File: src/rtl/sqrt_fx.sv
// Iterative unsigned fixed-point square root (radix-2 digit recurrence) with remainder, exact flag and optional round-to-nearest.
// Latency: RBITS cycles from the accepting edge to oValid; one root bit is resolved per clock, initiation interval RBITS+2.
// Backpressure: result/rem/exact are held while oValid && !oReady; iReady stays low until the result has been taken.
module sqrt_fx #(
    parameter int NBITS = 8,
    parameter int FRAC  = 4,
    localparam int NPAD  = NBITS + (NBITS % 2),
    localparam int RBITS = NPAD / 2 + FRAC
) (
    input  logic             clock,
    input  logic             reset,
    input  logic [NBITS-1:0] A,
    input  logic             round,
    input  logic             iValid,
    output logic             iReady,
    input  logic             oReady,
    output logic             oValid,
    output logic [RBITS-1:0] result,
    output logic [RBITS:0]   rem,
    output logic             exact
);

    // Radicand register holds 2*RBITS bits, consumed two bits per iteration.
    localparam int XW = 2 * RBITS;
    // Partial remainder / trial value width; wide enough for R' = 4R+3 on the last step.
    localparam int WW = RBITS + 2;
    // Iteration counter width; at least one bit even for a single-iteration root.
    localparam int CW = (RBITS > 1) ? $clog2(RBITS) : 1;

    typedef enum logic [1:0] {
        IDLE = 2'd0,
        CALC = 2'd1,
        DONE = 2'd2
    } state_t;

    state_t          state;
    logic [XW-1:0]   x_q;      // remaining radicand bits, next pair at the top
    logic            rnd_q;    // rounding mode captured with the operand
    logic [RBITS-1:0] q_q;     // partial root
    logic [WW-1:0]   r_q;      // partial remainder
    logic [CW-1:0]   cnt;      // iterations left after the current one

    logic [WW-1:0]    r_sh;
    logic [WW-1:0]    t_val;
    logic             ge;
    logic [WW-1:0]    r_nxt;
    logic [RBITS-1:0] q_nxt;
    logic             q_inc;
    logic [RBITS-1:0] res_nxt;

    // One recurrence step plus the rounding decision that applies when this step is the last.
    always_comb begin
        // Bring down the next radicand bit-pair; the dropped top bits of r_q are always zero.
        r_sh  = WW'({r_q, x_q[XW-1 -: 2]});
        // Trial subtrahend 4Q+1.
        t_val = {q_q, 2'b01};
        ge    = (r_sh >= t_val);
        r_nxt = ge ? (r_sh - t_val) : r_sh;
        q_nxt = (q_q << 1) | RBITS'(ge);
        // Round up when the fractional part of the root exceeds one half, i.e. R > Q;
        // an all-ones root cannot be incremented, so it saturates.
        q_inc   = rnd_q && (r_nxt > WW'(q_nxt)) && !(&q_nxt);
        res_nxt = q_inc ? (q_nxt + RBITS'(1)) : q_nxt;
    end

    // Control FSM with registered handshake and result outputs.
    always_ff @(posedge clock) begin
        if (reset) begin
            state  <= IDLE;
            iReady <= 1'b0;
            oValid <= 1'b0;
            result <= '0;
            rem    <= '0;
            exact  <= 1'b0;
            x_q    <= '0;
            rnd_q  <= 1'b0;
            q_q    <= '0;
            r_q    <= '0;
            cnt    <= '0;
        end else begin
            case (state)
                IDLE: begin
                    iReady <= 1'b1;
                    if (iValid && iReady) begin
                        x_q    <= XW'(A) << (2 * FRAC);
                        rnd_q  <= round;
                        q_q    <= '0;
                        r_q    <= '0;
                        cnt    <= CW'(RBITS - 1);
                        iReady <= 1'b0;
                        state  <= CALC;
                    end
                end
                CALC: begin
                    x_q <= x_q << 2;
                    q_q <= q_nxt;
                    r_q <= r_nxt;
                    cnt <= cnt - CW'(1);
                    if (cnt == '0) begin
                        result <= res_nxt;
                        rem    <= r_nxt[RBITS:0];
                        exact  <= (r_nxt == '0);
                        oValid <= 1'b1;
                        state  <= DONE;
                    end
                end
                DONE: begin
                    if (oReady) begin
                        oValid <= 1'b0;
                        iReady <= 1'b1;
                        state  <= IDLE;
                    end
                end
                default: begin
                    state <= IDLE;
                end
            endcase
        end
    end

endmodule

File: config.mk
export PLATFORM = ihp-sg13g2
export DESIGN_NAME = sqrt_fx
export DESIGN_NICKNAME = d
export VERILOG_FILES = /design/src/rtl/sqrt_fx.sv
export SDC_FILE = /design/constraint.sdc
export NUM_CORES = 1
export LEC_CHECK = 0
export BUFFER_PORTS_ARGS = -buffer_cell sg13g2_buf_2
export CAP_MARGIN = 20
export CORE_UTILIZATION = 25
export DETAILED_ROUTE_END_ITERATION = 8
export PLACE_DENSITY_LB_ADDON = 0.3
export SYNTH_ARGS = -nofsm -noshare
export SYNTH_HDL_FRONTEND = slang
export SYNTH_SLANG_ARGS = --single-unit
File: constraint.sdc
create_clock -name clock -period 5.46 [get_ports clock]
set_input_delay 1.638 -clock clock [delete_from_list [all_inputs] [get_ports clock]]
set_output_delay 1.638 -clock clock [all_outputs]
set_load 0.05 [all_outputs]
==> metrics <==
status finished clean; number of buffers inserted by hold repair at cts 0; RSZ-0062 raised after global routing false; port bufs 32; required time of the worst setup path 5.52 ns; fin crit share 51.58%; initial antenna violation count 0; largest net degree at the start of global routing 9; Cells after DPL 483; CP startpoint q_q[1]; Pre-antenna DRT Iters 4; Yosys reg bits 50; area of the core 22290 um2; GRT Total Usage 4.634%; chip height 186.8 um; Pleak 997.5 nW; Post-Syn Area per Cell 14.51 um2; Fin Hold WS 0.2951 ns; DRC Markers 0; max capacitance violation total 0; Iteration-0 DRC Markers 118; Ant. Diodes 0; CTS sink count 50; Arr. time, crit path 2.88 ns; distinct cell type count after synthesis 39; final WL 11540 um; Startpoint Class register; Max VDD drop 2.172 mV; CTS tree built; R2R Setup Slk 2.64 ns; critical path's top delay family compound AO/OA/AOI/OAI gates; CTS HTree Levels 3; area growth from synthesis to final layout 14.58%; Post-CTS Setup Repair Bufs 0; Mapped Area 5761 um2; final layout net count 507; root buf cell buf_8; Rel. slew slack 84.03%; worst min path class reg -> reg; crit path kind reg -> reg; minimum clock period 2.816 ns; YS warnings 1; Final Wtd Congestion 0.4883; Worst-path clk slew 0.03 ns; Max Clock Skew 0.003745 ns; layout cell share with drive strength beyond 1 10.24%; Peak Freq 355.1 MHz; IO Count 33; instance area at placement 6356 um2; total vias in the final route 2981; DR WL/cell 23.18 um; reg2reg start q_q[1]; Non-Filler Instances 498; Rows 39; setup TNS 0 ns; vias in the first global route 3066; dominant cells by area after synthesis dfrbpq_1 (43%), nor2_1 (7.7%), a21oi_1 (7.1%), o21ai_1 (4.9%), a22oi_1 (4.1%); first-pass GRT wire length 18740 um; wl on Metal2 6133 um; Seq/Total Area, Yosys 42.53%; Crit Path Max Fanout 8; worst-margin pin slew 0.4004 ns; Post-synth top flop dfrbpq_1; post_cts resized 0; chip width 186.8 um; Metal3 Routed Length 5279 um; crit-path max cell delay 0.35 ns; final instance area 6601 um2; Buf/Inv on CP 3; share of the synthesized area in the top cell type 42.53%; die area 34890 um2; Fin. Hold Viols 0; max-fanout violation count 0; Worst Hold Launch result[0]; Metal4 wire length 125 um; Overflow after GRT 0; Starting Density 25.84%; Final Core Density 29.61%; crit-path cells buf_1, a221oi_1, o21ai_1, a221oi_1, nor4_2, buf_1, a22oi_1, mux2_1, a221oi_1, o21ai_1, a21oi_2, buf_1, mux2_1, nor2b_1; Skew-Pair Late Insertion Delay 0.18 ns; Final setup viols 0; Critical-path top delay cell a221oi_1; pwr dens 168.9 nW/um2; post-synthesis instance total 397; Pins Over Slew Limit 0; post-synth top area cell dfrbpq_1; Final ANT Viol Nets 0; tap cells 0; Max Buffers Root-to-Sink 2; DR vias/cell 5.986; CP Capture Type register; DPL Wire Length 8905 um; total CTS buffers 9
==> area by class of cell <==
type	instances	area (um2)
sequential	50	2449
tie	50	362.9
clock inverter	6	32.66
clock buffer	9	212.3
multi-input combinational	300	2905
fill	1533	15690
timing repair buffer	67	544.3
inverter	16	94.35
==> report_power, final <==
part	switching, mW	internal [mW]
sequential	0.0157	0.536
clock	0.104	0.125
combinational	0.213	0.120
==> logic make-up (layout without fill, tap and decap cells) <==
kind of cell              count (synthesis)  after routing  synth area share (%)
buffers and inverters                    46             98                 6.930
AOI/OAI and AO/OA                       107            107                 18.35
DFF                                      50             50                 42.53
other                                     1             50                0.1260
and+or+nand+nor                         173            173                 26.74
xor gates and xnor gates                 16             16                 4.032
muxes                                     4              4                 1.292
==> path summary, 6_finish.rpt <==
| kind | end | cells past startpoint |
|---|---|---|
| setup / recovery | result[3] | 14 |
| hold / removal | result[0] | 2 |
| setup reg to reg | result[3] | 14 |
| hold reg to reg | result[0] | 2 |
==> through the flow <==
stage | total power, mW | setup WS (ns)
floorplan | 0.8075 | 3.145
global placement | 0.8874 | 2.661
detailed placement | 0.8889 | 2.639
CTS | 1.120 | 2.630
global route | 1.174 | 2.381
finish | 1.115 | 2.644
==> cell usage after synthesis, types with 4 or more instances <==
library cell  instances
buf_8                 4
a21oi_1              45
o21ai_1              31
nand3_1              11
dfrbpq_1             50
buf_2                 4
inv_1                14
a221oi_1              7
nor2b_1              13
xnor2_1              13
or2_1                 8
and4_1                5
buf_1                20
nand2b_1              8
nand4_1               6
nand2_1              21
nor2_1               61
and2_1                5
nor3_1               19
a22oi_1              22
==> sequential cells by signal (all words and copies together), names as in the netlist, 2 cells and up <==
name	cells
result	8
state	2
rem	9
r_q	8
cnt	3
q_q	8
x_q	8
==> tightest hold or removal path, stage by stage (launching register included) <==
cell and delay, ns:
dfrbpq_1 0.18, nand3_1 0.04, o21ai_1 0.04
==> per-layer routing <==
metal	part of all wire (%)	track usage [%]	vias up
Metal1	-	-	1579
Metal2	53	10.89	1363
Metal3	46	7.922	37
Metal4	1.1	0	2
Metal5	0.035	0	-
==> cell usage in the layout, fill, tap and decap left out, types with 11 or more instances in the layout <==
master,n
a21oi_1,45
xnor2_1,13
a22oi_1,22
o21ai_1,31
nor2b_1,13
nor2_1,61
nand2_1,21
dfrbpq_1,50
tiehi,50
inv_1,20
buf_2,32
buf_1,35
nor3_1,19
nand3_1,11
No activity file was read; power rests on OpenSTA's default activity.
